## src/rtl/x2050mpxcu.sv

```systemverilog
`default_nettype none
// +----------------------------------------------------------------------+
// | x2050mpxcu - byte-mode control unit answering on the 2050 mpx bus    |
// | Rev 1.0                                                              |
// +----------------------------------------------------------------------+
module x2050mpxcu #(
    parameter logic [7:0] DEV_ADDR = 8'h0A,
    parameter int         DEPTH    = 16
) (
    input  logic       i_clk,
    input  logic       i_reset_n,
    input  logic [8:0] i_mpx_bus_out,
    input  logic       i_mpx_operational_out,
    input  logic       i_mpx_select_out,
    input  logic       i_mpx_hold_out,
    input  logic       i_mpx_address_out,
    input  logic       i_mpx_command_out,
    input  logic       i_mpx_service_out,
    input  logic       i_mpx_suppress_out,
    output logic [8:0] o_mpx_bus_in,
    output logic       o_mpx_operational_in,
    output logic       o_mpx_select_in,
    output logic       o_mpx_address_in,
    output logic       o_mpx_status_in,
    output logic       o_mpx_service_in,
    output logic       o_mpx_request_in,
    output logic [7:0] o_sense,
    output logic [3:0] o_state
);

    localparam int              c_aw    = (DEPTH > 1) ? $clog2(DEPTH) : 1;
    localparam int              c_iw    = c_aw + 1;
    localparam logic [c_iw-1:0] c_depth = c_iw'(DEPTH);

    localparam logic [7:0] c_cmd_write = 8'h01;
    localparam logic [7:0] c_cmd_read  = 8'h02;
    localparam logic [7:0] c_cmd_noop  = 8'h03;
    localparam logic [7:0] c_cmd_sense = 8'h04;
    localparam logic [7:0] c_sts_uc    = 8'h02;
    localparam logic [7:0] c_sts_cede  = 8'h0C;
    localparam logic [7:0] c_sts_cedeu = 8'h0E;
    localparam logic [7:0] c_sns_rej   = 8'h80;
    localparam logic [7:0] c_sns_bochk = 8'h20;

    typedef enum logic [3:0] {
        S_IDLE    = 4'd0,
        S_PASS    = 4'd1,
        S_ADR     = 4'd2,
        S_CMDDROP = 4'd3,
        S_ISTS    = 4'd4,
        S_ISDROP  = 4'd5,
        S_DATA    = 4'd6,
        S_DDROP   = 4'd7,
        S_ESTS    = 4'd8,
        S_EDROP   = 4'd9
    } state_t;

    state_t          state_q;
    logic [8:0]      bus_in_q;
    logic            op_in_q, sel_in_q, adr_in_q, sts_in_q, svc_in_q;
    logic [7:0]      sense_q;
    logic [7:0]      cmd_q;
    logic            cmd_par_ok_q;
    logic [7:0]      status_q;
    logic            uc_q, stop_q, stack_q;
    logic [c_iw-1:0] count_q;
    logic [c_iw-1:0] idx_q;
    logic [7:0]      mem_q [DEPTH];

    logic [7:0]      xfer_byte;
    logic [c_iw-1:0] xfer_limit;
    logic [7:0]      end_status;
    logic            addr_hit;
    logic            mem_we;
    logic            unused_hold;

    function automatic logic [8:0] f_odd_par(input logic [7:0] b);
        return {~^b, b};
    endfunction

    assign addr_hit    = (i_mpx_bus_out[7:0] == DEV_ADDR) && (^i_mpx_bus_out);
    assign end_status  = uc_q ? c_sts_cedeu : c_sts_cede;
    assign unused_hold = i_mpx_hold_out;
    assign mem_we      = i_mpx_operational_out && (state_q == S_DATA) &&
                         i_mpx_service_out && (cmd_q == c_cmd_write);

    always_comb begin
        xfer_byte  = 8'h00;
        xfer_limit = c_depth;
        if (cmd_q == c_cmd_read) begin
            xfer_byte  = mem_q[idx_q[c_aw-1:0]];
            xfer_limit = count_q;
        end else if (cmd_q == c_cmd_sense) begin
            xfer_byte  = sense_q;
            xfer_limit = c_iw'(1);
        end
    end

    // Buffer has no reset: contents survive both reset and interface drops.
    always_ff @(posedge i_clk) begin
        if (mem_we) begin
            mem_q[idx_q[c_aw-1:0]] <= i_mpx_bus_out[7:0];
        end
    end

    always_ff @(posedge i_clk or negedge i_reset_n) begin
        if (!i_reset_n) begin
            state_q      <= S_IDLE;
            bus_in_q     <= '0;
            op_in_q      <= 1'b0;
            sel_in_q     <= 1'b0;
            adr_in_q     <= 1'b0;
            sts_in_q     <= 1'b0;
            svc_in_q     <= 1'b0;
            sense_q      <= '0;
            cmd_q        <= '0;
            cmd_par_ok_q <= 1'b0;
            status_q     <= '0;
            uc_q         <= 1'b0;
            stop_q       <= 1'b0;
            stack_q      <= 1'b0;
            count_q      <= '0;
            idx_q        <= '0;
        end else if (!i_mpx_operational_out) begin
            state_q  <= S_IDLE;
            bus_in_q <= '0;
            op_in_q  <= 1'b0;
            sel_in_q <= 1'b0;
            adr_in_q <= 1'b0;
            sts_in_q <= 1'b0;
            svc_in_q <= 1'b0;
        end else begin
            case (state_q)
                S_IDLE: begin
                    if (i_mpx_address_out && i_mpx_select_out) begin
                        if (addr_hit) begin
                            op_in_q  <= 1'b1;
                            adr_in_q <= 1'b1;
                            bus_in_q <= f_odd_par(DEV_ADDR);
                            state_q  <= S_ADR;
                        end else begin
                            sel_in_q <= 1'b1;
                            state_q  <= S_PASS;
                        end
                    end
                end
                S_PASS: begin
                    if (!i_mpx_select_out) begin
                        sel_in_q <= 1'b0;
                        state_q  <= S_IDLE;
                    end
                end
                S_ADR: begin
                    if (!i_mpx_address_out && i_mpx_command_out) begin
                        cmd_q        <= i_mpx_bus_out[7:0];
                        cmd_par_ok_q <= ^i_mpx_bus_out;
                        adr_in_q     <= 1'b0;
                        bus_in_q     <= '0;
                        state_q      <= S_CMDDROP;
                    end
                end
                S_CMDDROP: begin
                    if (!i_mpx_command_out) begin
                        uc_q     <= 1'b0;
                        stop_q   <= 1'b0;
                        stack_q  <= 1'b0;
                        idx_q    <= '0;
                        sts_in_q <= 1'b1;
                        state_q  <= S_ISTS;
                        if (!cmd_par_ok_q) begin
                            sense_q  <= c_sns_bochk;
                            status_q <= c_sts_uc;
                            bus_in_q <= f_odd_par(c_sts_uc);
                        end else if (cmd_q inside {c_cmd_write, c_cmd_read, c_cmd_noop, c_cmd_sense}) begin
                            status_q <= 8'h00;
                            bus_in_q <= f_odd_par(8'h00);
                            if (cmd_q != c_cmd_sense) begin
                                sense_q <= '0;
                            end
                        end else begin
                            sense_q  <= c_sns_rej;
                            status_q <= c_sts_uc;
                            bus_in_q <= f_odd_par(c_sts_uc);
                        end
                    end
                end
                S_ISTS: begin
                    // Command-out here is a stack: the operation ends with no data.
                    if (i_mpx_service_out || i_mpx_command_out) begin
                        sts_in_q <= 1'b0;
                        bus_in_q <= '0;
                        stack_q  <= ~i_mpx_service_out;
                        state_q  <= S_ISDROP;
                    end
                end
                S_ISDROP: begin
                    if (!i_mpx_service_out && !i_mpx_command_out) begin
                        if ((status_q != 8'h00) || (cmd_q == c_cmd_noop)) begin
                            op_in_q <= 1'b0;
                            state_q <= S_IDLE;
                        end else if (stack_q || ((cmd_q == c_cmd_read) && (count_q == '0))) begin
                            state_q <= S_ESTS;
                            if (!i_mpx_suppress_out) begin
                                sts_in_q <= 1'b1;
                                bus_in_q <= f_odd_par(end_status);
                            end
                        end else begin
                            svc_in_q <= 1'b1;
                            bus_in_q <= f_odd_par(xfer_byte);
                            state_q  <= S_DATA;
                        end
                    end
                end
                S_DATA: begin
                    if (i_mpx_service_out) begin
                        if ((cmd_q == c_cmd_write) && !(^i_mpx_bus_out)) begin
                            sense_q <= c_sns_bochk;
                            uc_q    <= 1'b1;
                        end
                        idx_q    <= idx_q + c_iw'(1);
                        svc_in_q <= 1'b0;
                        bus_in_q <= '0;
                        state_q  <= S_DDROP;
                    end else if (i_mpx_command_out) begin
                        stop_q   <= 1'b1;
                        svc_in_q <= 1'b0;
                        bus_in_q <= '0;
                        state_q  <= S_DDROP;
                    end
                end
                S_DDROP: begin
                    if (!i_mpx_service_out && !i_mpx_command_out) begin
                        if (stop_q || (idx_q == xfer_limit)) begin
                            if (cmd_q == c_cmd_write) begin
                                count_q <= idx_q;
                            end
                            state_q <= S_ESTS;
                            if (!i_mpx_suppress_out) begin
                                sts_in_q <= 1'b1;
                                bus_in_q <= f_odd_par(end_status);
                            end
                        end else begin
                            svc_in_q <= 1'b1;
                            bus_in_q <= f_odd_par(xfer_byte);
                            state_q  <= S_DATA;
                        end
                    end
                end
                S_ESTS: begin
                    if (!sts_in_q) begin
                        if (!i_mpx_suppress_out) begin
                            sts_in_q <= 1'b1;
                            bus_in_q <= f_odd_par(end_status);
                        end
                    end else if (i_mpx_service_out) begin
                        sts_in_q <= 1'b0;
                        bus_in_q <= '0;
                        state_q  <= S_EDROP;
                    end
                end
                S_EDROP: begin
                    if (!i_mpx_service_out) begin
                        op_in_q <= 1'b0;
                        state_q <= S_IDLE;
                    end
                end
                default: state_q <= S_IDLE;
            endcase
        end
    end

    assign o_mpx_bus_in         = bus_in_q;
    assign o_mpx_operational_in = op_in_q;
    assign o_mpx_select_in      = sel_in_q;
    assign o_mpx_address_in     = adr_in_q;
    assign o_mpx_status_in      = sts_in_q;
    assign o_mpx_service_in     = svc_in_q;
    assign o_mpx_request_in     = 1'b0;
    assign o_sense              = sense_q;
    assign o_state              = state_q;

endmodule
`default_nettype wire

```

## config.mk

```make
export PLATFORM = ihp-sg13g2
export DESIGN_NAME = x2050mpxcu
export DESIGN_NICKNAME = d
export VERILOG_FILES = /design/src/rtl/x2050mpxcu.sv
export SDC_FILE = /design/constraint.sdc
export NUM_CORES = 1
export LEC_CHECK = 0
export CAP_MARGIN = 25
export CORE_ASPECT_RATIO = 1.75
export CORE_MARGIN = 30
export CORE_UTILIZATION = 38
export CTS_BUF_LIST = sg13g2_buf_8
export DETAILED_ROUTE_END_ITERATION = 16
export DONT_BUFFER_PORTS = 1
export GPL_TIMING_DRIVEN = 0
export PLACE_DENSITY = 0.62
export RECOVER_POWER = 50
export SYNTH_ARGS = -nofsm -noshare
export SYNTH_HDL_FRONTEND = slang
export SYNTH_SLANG_ARGS = --single-unit
```

## constraint.sdc

```tcl
create_clock -name i_clk -period 2.47 [get_ports i_clk]
set_clock_uncertainty 0.05 [all_clocks]
set_input_delay 0.247 -clock i_clk [delete_from_list [all_inputs] [get_ports i_clk]]
set_output_delay 0.247 -clock i_clk [all_outputs]
set_load 0.02 [all_outputs]
```

# [Word level (Yosys, flattened, before mapping)]
# Memory sizes are Yosys's and may differ from the RTL's.
# Index checks and enable logic that the tools add are counted.
[classes] add_sub_neg=1 n_eq_ne=49 mux=102 n_bitwise=2 reduce_logical=41
[op_table] operator="$mux W9" count=18
[op_table] operator="$pmux W9 S8" count=1
[op_table] operator="$mux W4" count=16
[op_table] operator="$mux W8" count=8
[op_table] operator="$ne A3 B3 Y1 const B" count=18
[op_table] operator="$mux W1" count=40
[op_table] operator="$pmux W4 S10" count=1
[op_table] operator="$reduce_and A11 Y1" count=2
[op_table] operator="$mux W5" count=4
[op_table] operator="$eq A4 B3 Y1 const B" count=4
[op_table] operator="$eq A8 B2 Y1 const B" count=2
[op_table] operator="$pmux W8 S2" count=1
[op_table] operator="$reduce_and A4 Y1" count=4
[op_table] operator="$reduce_xnor A8 Y1" count=2
[op_table] operator="$reduce_and A5 Y1" count=3
[op_table] operator="$ne A4 B4 Y1 const B" count=3
[op_table] operator="$reduce_and A6 Y1" count=2
[op_table] operator="$ne A2 B2 Y1 const B" count=5
[op_table] operator="$pmux W1 S2" count=5
[op_table] operator="$pmux W5 S2" count=1
[op_table] operator="$logic_and A1 B1 Y1" count=9
[op_table] operator="$ne A9 B1 Y1 const B" count=1
[op_table] operator="$reduce_xor A9 Y1" count=1
[op_table] operator="$eq A4 B2 Y1 const B" count=2
[op_table] operator="other kinds (26)" count=42
[totals] register_bits=56 mem_bits_rw=128 word_cells=212 mem_count=1
[mem_list] name="mem_q" words=16 width=8 rd=1 rd_ports_with_merged_regs=0 write_ports=1 line_no="68" text="logic [7:0] mem_q [DEPTH];"

# [Longest topological paths before layout]
# Gate-level depths: netlist of run 1.
[logic_depth] depth_word=9 depth_mapped=13 ltp_nobuf=9

# [Worst setup path after synthesis of run 1]
# OpenSTA, ideal clock, no wires.
[synth_path] path_type="reg-to-reg" start="register idx_q[0]" end="register bus_in_q[8], in the netlist o_mpx_bus_in[8]" setup_ns=0.119 arrival_time_ns=1.557 required_ns=2.301 slack_ns=0.744 stages_incl_launch_ff=11 path_buffers=3 synth_period_minus_slack_ns=1.726 path_cell_list="dfrbpq_1 buf_2 buf_2 buf_2 mux4_1 a221oi_1 xor2_1 xnor2_1 xnor2_1 nor2_1 or2_1"
[synth_between] elab_chain_len=8
[synth_rtl] item="start, declared" line_no="67" text="logic [c_iw-1:0] idx_q;"
[synth_rtl] item="start signal, assigned" line_no="220" text="idx_q <= idx_q + c_iw'(1);"
[synth_rtl] item="$mem_v2 Z16 W8"
[synth_rtl] item="$mux W8" line_no="90" text="if (cmd_q == c_cmd_read) begin"
[synth_rtl] item="$reduce_xnor A8 Y1" line_no="78" text="return {~^b, b};"
[synth_rtl] item="$mux W9" line_no="201" text="end else if (stack_q || ((cmd_q == c_cmd_read) && (count_q == '0))) begin"
[synth_rtl] item="$mux W9" line_no="198" text="if ((status_q != 8'h00) || (cmd_q == c_cmd_noop)) begin"
[synth_rtl] item="$mux W9" line_no="197" text="if (!i_mpx_service_out && !i_mpx_command_out) begin"
[synth_rtl] item="$pmux W9 S8 *" line_no="133" text="case (state_q)"
[synth_rtl] item="$mux W9 *" line_no="124" text="end else if (!i_mpx_operational_out) begin"
[synth_rtl] item="end signal, assigned" line_no="139" text="bus_in_q <= f_odd_par(DEV_ADDR);"
[synth_rtl] item="end signal, assigned" line_no="205" text="bus_in_q <= f_odd_par(end_status);"
[synth_rtl] item="end signal, assigned" line_no="209" text="bus_in_q <= f_odd_par(xfer_byte);"
[synth_rtl] item="end, declared" line_no="59" text="logic [8:0] bus_in_q;"
# Mark *: on every way between the ends. The rest lies on a longest branch, timed or not. The select of a mux whose other input is x is not followed.
# A chain may end at the register's enable or synchronous reset.

# [Final worst setup path of run 1]
[layout_path] start="register idx_q[1]" end="register bus_in_q[8], in the netlist o_mpx_bus_in[8]"
# The elaborated chain is that of the path after synthesis.

==> reports/qor.yml, run 1 <==
status:
  status: "finished with violations"
  failed_checks: "fanout limit"
sta:
  tns_ns: 0
  slew_headroom_pct: 72.35
  min_period_over_period_pct: 93.66
  finalHoldViolations: 0
  finalSetupViolCount: 0
  drv_slew: 0
  drv_fanout: 1
  fin_crit_ns: 2.313
  max_clock_freq_mhz: 432.3
  worst_slew_pin_slew_ns: 0.6932
  grt_setup_unrepaired: "no"
synth:
  syn_inst: 802
  syn-cell-area_mm2: 0.01642
  ys_warn_count: 1
  ys_ff_latch: 171
  ys_seq_area_share_pct: 51.01
  avgSynthCellArea_um2: 20.48
  yosysUniqueCellTypes: 37
cells_and_area:
  final_cell_mix: "dfrbpq_1, mux2_1, tiehi"
  syn_to_final_growth_pct: 15.83
  stdcell_count: 1046
  nFillCells: 2511
  seq_area_mm2: 0.008377
  multi_input_area_mm2: 0.007171
  diodes: 0
  final_common_cell: "dfrbpq_1"
  drive_gt1_share_pct: 9.178
  nets: 1055
grt:
  grt_pass1_wl_um: 52090
  antenna_found_initial: 0
  grt_remaining_overflow: 0
  grt_start_max_net_pins: 17
  gr-usage-all-layers_pct: 6.553
  grt_pass1_vias: 6632
placement:
  hpwl_um: 27690
  numPortBuffers: 0
  dp.cells: 974
  gp_congestion: 0.5051
power_and_ir_drop:
  p_per_area_mw_per_mm2: 339.8
  ir_worst_vdd_v: 0.004289
  p_leak_nw: 1570
flow_run:
  drv_cap: 0
critical_path:
  path_cells: "buf_2, buf_4, buf_2, buf_2, buf_2, mux4_1, mux2_1, a221oi_1, buf_2, xor2_1, xnor2_1, xnor2_1, nor2_1, or2_1"
  criticalPathCategory: "register to register"
  arrival_ns: 2.45
  start_kind: "register"
  critPathMaxStageDelay_ns: 0.22
  cp.required_ns: 2.61
  cpMostUsedCell: "buf_2"
  critPathBufInv: 6
  critical-path-top-delay-family: "buffers and inverters"
  endpoint_kind: "register"
  r2r_slack_ns: 0.16
  critPathMaxFanout: 8
  cp_slowest_cell: "mux4_1"
floorplanning:
  rows: 72
  core_mm2: 0.04259
  start_util_pct: 38.56
  die_area_mm2: 0.07274
  pin_count: 45
  die_y_um: 335.0
  taps: 0
  die_w_um: 217.1
drt:
  wl_per_cell_um: 34.24
  ant_nets: 0
  drc: 0
  vias_per_cell: 6.460
  vias: 6757
  wirelength_um: 35810
  dr.pass1.iters: 5
  drt_iter0_markers: 575
cts:
  htreeDepth: 5
  root_buffer: "buf_8"
  clk_pin_slew_ns: 0.02
  cts.sink_count: 171
  clk_latency_ns: 0.31
  clockBufferDepth: 3
  cts_tree: "built"
  cts_made_buffers: 49
min_path:
  hp-class: "input port to register"
Yosys cell counts, drive strengths merged:
master / instances / share of area, %
a21o: 13 / 1.0
a21oi: 25 / 1.4
a221oi: 7 / 0.62
a22oi: 17 / 1.1
and2: 11 / 0.61
and3: 2 / 0.15
and4: 1 / 0.088
buf: 84 / 4.6
dfrbpq: 171 / 51
inv: 20 / 0.66
mux2: 150 / 17
mux4: 31 / 7.2
nand2: 48 / 2.1
nand2b: 23 / 1.3
nand3: 15 / 0.83
nand3b: 1 / 0.077
nand4: 7 / 0.46
nor2: 48 / 2.2
nor2b: 17 / 0.98
nor3: 20 / 1.1
nor4: 9 / 0.66
o21ai: 47 / 2.6
or2: 9 / 0.50
or3: 2 / 0.15
or4: 3 / 0.27
tiehi: 1 / 0.044
tielo: 1 / 0.044
xnor2: 15 / 1.3
xor2: 4 / 0.35
state kept, by name (all words and copies together) (netlist names):
name / cells
mem_q: 128
o_mpx_bus_in: 9
cmd_q: 8
count_q: 5
idx_q: 5
o_state: 4
o_sense: 2
cmd_par_ok_q: 1
o_mpx_address_in: 1
o_mpx_operational_in: 1
o_mpx_select_in: 1
o_mpx_service_in: 1
o_mpx_status_in: 1
stack_q: 1
status_q: 1
stop_q: 1
uc_q: 1
repair_timing:
action                     CTS  global route
setup buffers                0             4
pin swaps                    0             2
gates resized for setup      4             2
setup endpoints to repair   32             9
hold endpoints to repair     7             0
hold buffers                 5             0
stage by stage:
step | worst slack, ns | hold WS [ns] | total power [W] | util [%] | instance area, um^2
final | 0.1566 | 0.1085 | 0.006463 | 44.67 | 19020
after global routing | 0.008241 | 0.07740 | 0.006666 | 44.67 | 19020
after CTS | 0.02769 | 0.07336 | 0.006488 | 44.56 | 18980
after detailed placement | -0.2093 | 0.2576 | 0.004190 | 41.49 | 17670
after global placement | 0.05628 | 0.2537 | 0.004175 | 40.83 | 17390
after floorplan | 0.7439 | 0.2326 | 0.004100 | - | 17390
kinds of logic after synthesis:
family	share of synthesized area [%]
other	0.08839
DFF	51.01
xor gates and xnor gates	1.679
and+or+nand+nor	11.51
buffers and inverters	5.215
AOI/OAI and AO/OA	6.725
muxes	23.77
path summary, 6_finish.rpt:
check,start,end,cells after the start
max reg2reg,idx_q[1],o_mpx_bus_in[8],14
min in group asynchronous,i_reset_n,o_mpx_bus_in[3],1
min,i_mpx_bus_out[6],mem_q[1][6],2
max in group asynchronous,i_reset_n,o_mpx_bus_in[0],2
max,idx_q[1],o_mpx_bus_in[8],14
min reg2reg,mem_q[13][4],mem_q[13][4],1
power by group:
group	switching [W]	internal, W
Combinational	0.000203	0.000104
Sequential	0.0000546	0.00381
Clock	0.000823	0.00146
routing by layer:
metal	vias up	wire (um)	track usage, %
Metal1	3346	-	-
Metal2	3126	19940	18.39
Metal3	285	12120	7.702
Metal4	0	3756	1.515
Metal5	-	0	0
cell type report:
class | count | share of cell area [%]
buffer | 84 | 3.901
clock buffer | 49 | 6.076
clock inverter | 11 | 0.3148
inverter | 20 | 0.5723
multi-input combinational | 525 | 37.70
sequential | 171 | 44.04
tie | 135 | 5.151
timing repair buffer | 51 | 2.251
Power figures use the tool's default switching activity.
==> inputs of run 2 (changes only) <==
--- a/constraint.sdc
+++ b/constraint.sdc
@@ -4,2 +4,2 @@
 set_output_delay 0.247 -clock i_clk [all_outputs]
-set_load 0.02 [all_outputs]
+set_load 0.01 [all_outputs]
==> run 2 against run 1 <==
Net effect: sequential share of layout area hardly changed; utilization about the same; critical path type unchanged; routed wire length barely moved; clock-buffer cell count did not move; combinational power barely moved; largest power group unchanged; first-iteration DRC count decreased by 1.2%; critical endpoint unchanged; the run still ends with fanout limit unresolved; final area hardly changed; register-to-register slack got worse by 0.02 ns; sequential power about the same.
==> reports/qor.yml, run 2 (synthesis results as in run 1) <==
grt:
  gr-usage-all-layers_pct: 6.553  # unchanged
  grt_pass1_wl_um: 52090  # unchanged
  grt_remaining_overflow: 0  # unchanged
  antenna_found_initial: 0  # unchanged
  grt_pass1_vias: 6632  # unchanged
  grt_start_max_net_pins: 17  # unchanged
floorplanning:
  die_area_mm2: 0.07274  # unchanged
  pin_count: 45  # unchanged
  start_util_pct: 38.56  # unchanged
  core_mm2: 0.04259  # unchanged
  taps: 0  # unchanged
  rows: 72  # unchanged
  die_y_um: 335.0  # unchanged
  die_w_um: 217.1  # unchanged
power_and_ir_drop:
  p_per_area_mw_per_mm2: 338.9  # -0.25%
  ir_worst_vdd_v: 0.004290  # about the same
  p_leak_nw: 1570  # about the same
  finalPower_w: 0.006445  # -0.28%
critical_path:
  r2r_slack_ns: 0.14  # -0.02 ns
  criticalPathCategory: "register to register"
  endpoint_kind: "register"
  ff2ff_path_depth: 14  # unchanged
  reg2reg_to: "o_mpx_bus_in[8]"
  reg2reg_from: "idx_q[1]"
  critPathMaxFanout: 8  # unchanged
  start_kind: "register"
  cp.required_ns: 2.61  # about the same
  arrival_ns: 2.47  # +0.02 ns
cts:
  clockBufferDepth: 3  # unchanged
  clk_pin_slew_ns: 0.02  # about the same
  cts.sink_count: 171  # unchanged
  htreeDepth: 5  # unchanged
  root_buffer: "buf_8"
  cts_made_buffers: 49  # unchanged
  cts_tree: "built"
  clk_latency_ns: 0.31  # about the same
cells_and_area:
  drive_gt1_share_pct: 9.178  # unchanged
  diodes: 0  # unchanged
  largest_reg_flops: 128  # unchanged
  nFillCells: 2509  # -0.080%
  utilization_pct: 44.65  # about the same
  syn_to_final_growth_pct: 15.80  # about the same
  final_cell_mix: "dfrbpq_1, mux2_1, tiehi"
  nets: 1055  # unchanged
  final_common_cell: "dfrbpq_1"
min_path:
  min_path_cells: 2  # unchanged
  hold_end: "mem_q[1][6]"
  hp-class: "input port to register"
  min_from: "i_mpx_bus_out[6]"
sta:
  fin_ws_ns: 0.1409  # -0.01572 ns
  worst_slew_pin_slew_ns: 0.6932  # unchanged
  finalSetupViolCount: 0  # unchanged
  drv_fanout: 1  # unchanged
  grt_setup_unrepaired: "no"
  finalHoldViolations: 0  # unchanged
  drv_slew: 0  # unchanged
  holdWs_ns: 0.1085  # +0.00004100 ns
  fin_crit_ns: 2.329  # +0.01571 ns
  slew_headroom_pct: 72.35  # unchanged
  max_clock_freq_mhz: 429.3  # -0.67%
  min_period_over_period_pct: 94.30  # +0.64 points
drt:
  drt_iter0_markers: 568  # -1.2%
  dr.pass1.iters: 5  # unchanged
  drc: 0  # unchanged
  vias: 6745  # -0.18%
  wirelength_um: 35830  # about the same
  ant_nets: 0  # unchanged
  wl_per_cell_um: 34.26  # about the same
  vias_per_cell: 6.448  # -0.18%
flow_run:
  drv_cap: 0  # unchanged
placement:
  hpwl_um: 27690  # unchanged
  gp_congestion: 0.5051  # unchanged
  numPortBuffers: 0  # unchanged
  pre_cts_ws_ns: -0.2093  # unchanged
status:
  failed_checks: "fanout limit"
  status: "finished with violations"
[run 2: cell types whose count changed in the layout (fill, tap and decap cells not counted)]
| cell | delta |
|---|---|
| buf_4 | -1 |
| buf_2 | +1 |
[run 2: what timing repair did]
item                                    in CTS  in global routing
endpoints found under the setup margin      32                  9
hold buffers                                 5                  0
setup buffers                                0                  4
gates resized for setup                      4                  2
pin swaps                                    0                  2
endpoints found under the hold margin        7                  0
[run 2: power by group]
| part | switching [W] | internal [W] |
|---|---|---|
| sequential | 0.0000377 | 0.00381 |
| clock | 0.000824 | 0.00146 |
| combinational | 0.000201 | 0.000104 |
[run 2: area by class of cell]
cell class / instances / area, um^2 / share of cell area (%)
Buffer: 84 / 736.6 / 3.874
Clock buffer: 49 / 1156 / 6.078
Clock inverter: 11 / 59.88 / 0.3149
Inverter: 20 / 108.9 / 0.5725
Multi-Input combinational cell: 525 / 7171 / 37.71
Sequential cell: 171 / 8377 / 44.05
Tie cell: 135 / 979.8 / 5.152
Timing Repair Buffer: 51 / 428.2 / 2.252
[run 2: layer usage]
metal / global-route usage, % / vias up / wire length, um
Metal1: - / 3345 / -
Metal2: 18.39 / 3130 / 20100
Metal3: 7.702 / 270 / 12150
Metal4: 1.515 / 0 / 3584
Metal5: 0 / - / 0
[run 2: critical path, cell delays in order, from the launching register on]
cell	delay [ns]
dfrbpq_1	0.17
buf_2	0.09
buf_4	0.12
buf_2	0.22
buf_2	0.21
buf_2	0.21
mux4_1	0.23
mux2_1	0.16
a221oi_1	0.15
buf_2	0.12
xor2_1	0.12
xnor2_1	0.12
xnor2_1	0.11
nor2_1	0.04
or2_1	0.11
[run 2: metrics by stage]
step                      instance area [um^2]  setup TNS (ns)  std cells
after floorplan                          17390               0        935
after global routing                     19020               0       1046
after global placement                   17390               0        935
final                                    19020               0       1046
after CTS                                18980               0       1039
after detailed placement                 17670          -2.859        974
[run 2: how the worst max path moves through the flow]
stage,startpoint,to,depth (start not counted)
after global routing,idx_q[1],o_mpx_bus_in[8],13
after floorplan,idx_q[0],o_mpx_bus_in[8],10
final,idx_q[1],o_mpx_bus_in[8],14
after global placement,i_mpx_bus_out[4],o_mpx_bus_in[8],10
after detailed placement,idx_q[1],o_mpx_bus_in[8],13
after CTS,idx_q[0],o_mpx_bus_in[8],12
==> inputs of run 3 (changes only) <==
CORE_UTILIZATION = 45   (was 38)
HOLD_SLACK_MARGIN = 0.1   (was unset)
PLACE_DENSITY = 0.7   (was 0.62)
SLEW_MARGIN = 0   (was unset)
==> run 3 against run 2 <==
Net effect: sequential share of layout area is 0.18 points lower; first-iteration DRC count is 9.7% lower; the flow still finishes with violations (fanout limit); highest routed layer is now Metal5; largest power group unchanged; clock-buffer cell count stayed put.
==> reports/qor.yml, run 3 (synthesis results as in run 1) <==
cells_and_area:
  nets: 1061  # +0.57%
  final_cell_mix: "dfrbpq_1, mux2_1, tiehi"
  largest_reg_flops: 128  # unchanged
  design_area_mm2: 0.01909  # +0.40%
  syn_to_final_growth_pct: 16.26
  drive_gt1_share_pct: 9.221  # +0.043 points
  diodes: 0  # unchanged
  final_common_cell: "dfrbpq_1"
power_and_ir_drop:
  p_int_w: 0.005383  # about the same
  pwr-share-seq_pct: 59.6  # about the same
  finalPower_w: 0.006460  # +0.24%
  ir_worst_vdd_v: 0.007773  # +81%
  pwr-share-comb_pct: 4.8  # about the same
  p_per_area_mw_per_mm2: 338.4  # -0.16%
  power.net_switching_w: 0.001076  # +1.4%
  p_leak_nw: 1166  # -26%
  switching_share_pct: 16.66  # +0.18 points
  pwr-share-clk_pct: 35.6  # about the same
critical_path:
  critical-path-top-delay-family: "buffers and inverters"
  cp_slowest_cell: "dlygate4sd3_1"
  critPathMaxFanout: 8  # unchanged
  ff2ff_path_depth: 14  # unchanged
  cp.required_ns: 2.61  # about the same
  cpMostUsedCell: "buf_1"
  reg2reg_to: "o_mpx_bus_in[8]"
  start_kind: "input port"
  endpoint_kind: "register"
  r2r_slack_ns: 0.15  # about the same
  criticalPathCategory: "input port to register"
  reg2reg_from: "idx_q[1]"
  startpoint: "i_mpx_bus_out[4]"
  arrival_ns: 2.48  # about the same
  path_cells: "dlygate4sd3_1, buf_1, buf_1, or4_1, nor4_2, inv_1, o21ai_1, and3_1, buf_1, nand2_1, o21ai_1, or2_1"
  critPathMaxStageDelay_ns: 0.37  # +0.14 ns
  critPathBufInv: 5  # -1
grt:
  antenna_found_initial: 0  # unchanged
  gr-usage-metal3_pct: 8.654  # +0.95 points
  grt_pass1_vias: 6785  # +2.3%
  grt_remaining_overflow: 0  # unchanged
  gr-usage-all-layers_pct: 7.326  # +0.77 points
  grt.busiest_layer: "Metal2"
  grt_use_metal4_pct: 1.453  # -0.062 points
  grt_pass1_wl_um: 51460  # -1.2%
  grt_start_max_net_pins: 44  # +27
  grtUsagemetal2_pct: 20.72  # +2.3 points
cts:
  clk_latency_ns: 0.31  # about the same
  cts.sink_count: 171  # unchanged
  clockBufferDepth: 3  # unchanged
  root_buffer: "buf_8"
  cts_made_buffers: 49  # unchanged
  clk_pin_slew_ns: 0.03  # about the same
  cts_tree: "built"
  htreeDepth: 5  # unchanged
drt:
  drc: 0  # unchanged
  dr.pass1.iters: 5  # unchanged
  ant_nets: 0  # unchanged
  drt_iter0_markers: 513  # -9.7%
  vias_per_cell: 6.482  # +0.52%
  wirelength_um: 35260  # -1.6%
  vias: 6819  # +1.1%
  route.metal4.wl_um: 3245  # -9.5%
  wl_per_cell_um: 33.52  # -2.1%
  wl_metal2_um: 20040  # -0.30%
  wl_metal3_um: 11960  # -1.6%
floorplanning:
  taps: 0  # unchanged
  die_y_um: 312.7  # -6.7%
  start_util_pct: 45.71  # +7.2 points
  pin_count: 45  # unchanged
  die_area_mm2: 0.06392  # -12%
  core_mm2: 0.03593  # -16%
  rows: 66  # -8.3%
  die_w_um: 204.4  # -5.9%
flow_run:
  drv_cap: 0  # unchanged
sta:
  drv_slew: 0  # unchanged
  max_clock_freq_mhz: 427.0  # -0.55%
  finalHoldViolations: 0  # unchanged
  finalSetupViolCount: 0  # unchanged
  tns_ns: 0  # unchanged
  holdWs_ns: 0.1292  # +0.02068 ns
  grt_setup_unrepaired: "no"
  min_period_over_period_pct: 94.82  # +0.52 points
  fin_crit_ns: 2.342  # +0.01282 ns
  drv_fanout: 1  # unchanged
  worst_slew_pin_slew_ns: 0.4798  # -0.2134 ns
  slew_headroom_pct: 80.87  # +8.5 points
min_path:
  min_from: "i_mpx_service_out"
  hp-class: "input port to register"
  hold_end: "idx_q[0]"
  min_path_cells: 3  # +1
placement:
  numPortBuffers: 0  # unchanged
  gp_congestion: 0.5097  # +0.91%
  hpwl_um: 27020  # -2.4%
  dpl_cell_area_mm2: 0.01767  # unchanged
status:
  status: "finished with violations"
  failed_checks: "fanout limit"
## run 3: changes by cell type in the layout (fill, tap and decap cells not counted)
cell	before	now
nor4_2	1	2
buf_2	34	33
buf_1	89	94
a21oi_1	25	24
a21oi_2	0	1
nor4_1	8	7
dlygate4sd3_1	5	7
## run 3: power by group through the flow
stage | sequential, W | clock [W] | combinational, W
finish | 0.00385 | 0.00230 | 0.000308
global route | 0.00386 | 0.00243 | 0.000341
CTS | 0.00386 | 0.00231 | 0.000297
detailed placement | 0.00389 | 0 | 0.000280
global placement | 0.00389 | 0 | 0.000265
floorplan | 0.00387 | 0 | 0.000209
## run 3: how the worst max path moves through the flow
stage	cells after the start	slack, ns	endpoint
finish	12	0.13	o_mpx_bus_in[8]
global route	12	0.02	mem_q[6][1]
CTS	12	0.003	o_mpx_bus_in[8]
detailed placement	13	-0.24	o_mpx_bus_in[8]
global placement	11	0.08	o_mpx_bus_in[8]
floorplan	10	0.74	o_mpx_bus_in[8]
## run 3: final cells by class
type | count | area (um^2)
fillers | 1906 | 16830
flip-flops and latches | 171 | 8377
multi-input cells | 525 | 7187
clock buffers | 49 | 1156
tie cells | 135 | 979.8
plain buffers | 84 | 733.0
repair buffers | 57 | 491.7
inverters | 20 | 108.9
clock inverters | 11 | 59.88
## run 3: through the flow
| step | instances | utilization, % | setup slack [ns] |
|---|---|---|---|
| 3_5_place_dp | 974 | 49.19 | -0.2385 |
| 3_3_place_gp | 935 | 48.40 | 0.07553 |
| 4_1_cts | 1041 | 52.91 | 0.003326 |
| 5_1_grt | 1052 | 53.15 | 0.01662 |
| 6_report | 1052 | 53.15 | 0.1281 |
| 2_1_floorplan | 935 | - | 0.7439 |
## run 3: routing by layer
layer,share of wire (%),vias to the layer above
Metal1,-,3360
Metal2,57,3148
Metal3,34,301
Metal4,9.2,10
Metal5,0.062,-
## run 3: timing repair
item                       CTS  global route
setup endpoints to repair   17            25
setup buffers                0             4
resized for setup            4             4
hold buffers                 7             0
hold endpoints to repair    54             0
pin swaps                    0             3
## run 3: worst reg2reg max path: stages (launching register included)
cell      delay (ns)
dfrbpq_1        0.17
buf_2           0.09
buf_4           0.13
buf_2           0.20
buf_2           0.19
buf_2           0.21
mux4_1          0.24
mux2_1          0.15
a221oi_1        0.15
buf_2           0.12
xor2_1          0.12
xnor2_1         0.12
xnor2_1         0.11
nor2_1          0.04
or2_1           0.11
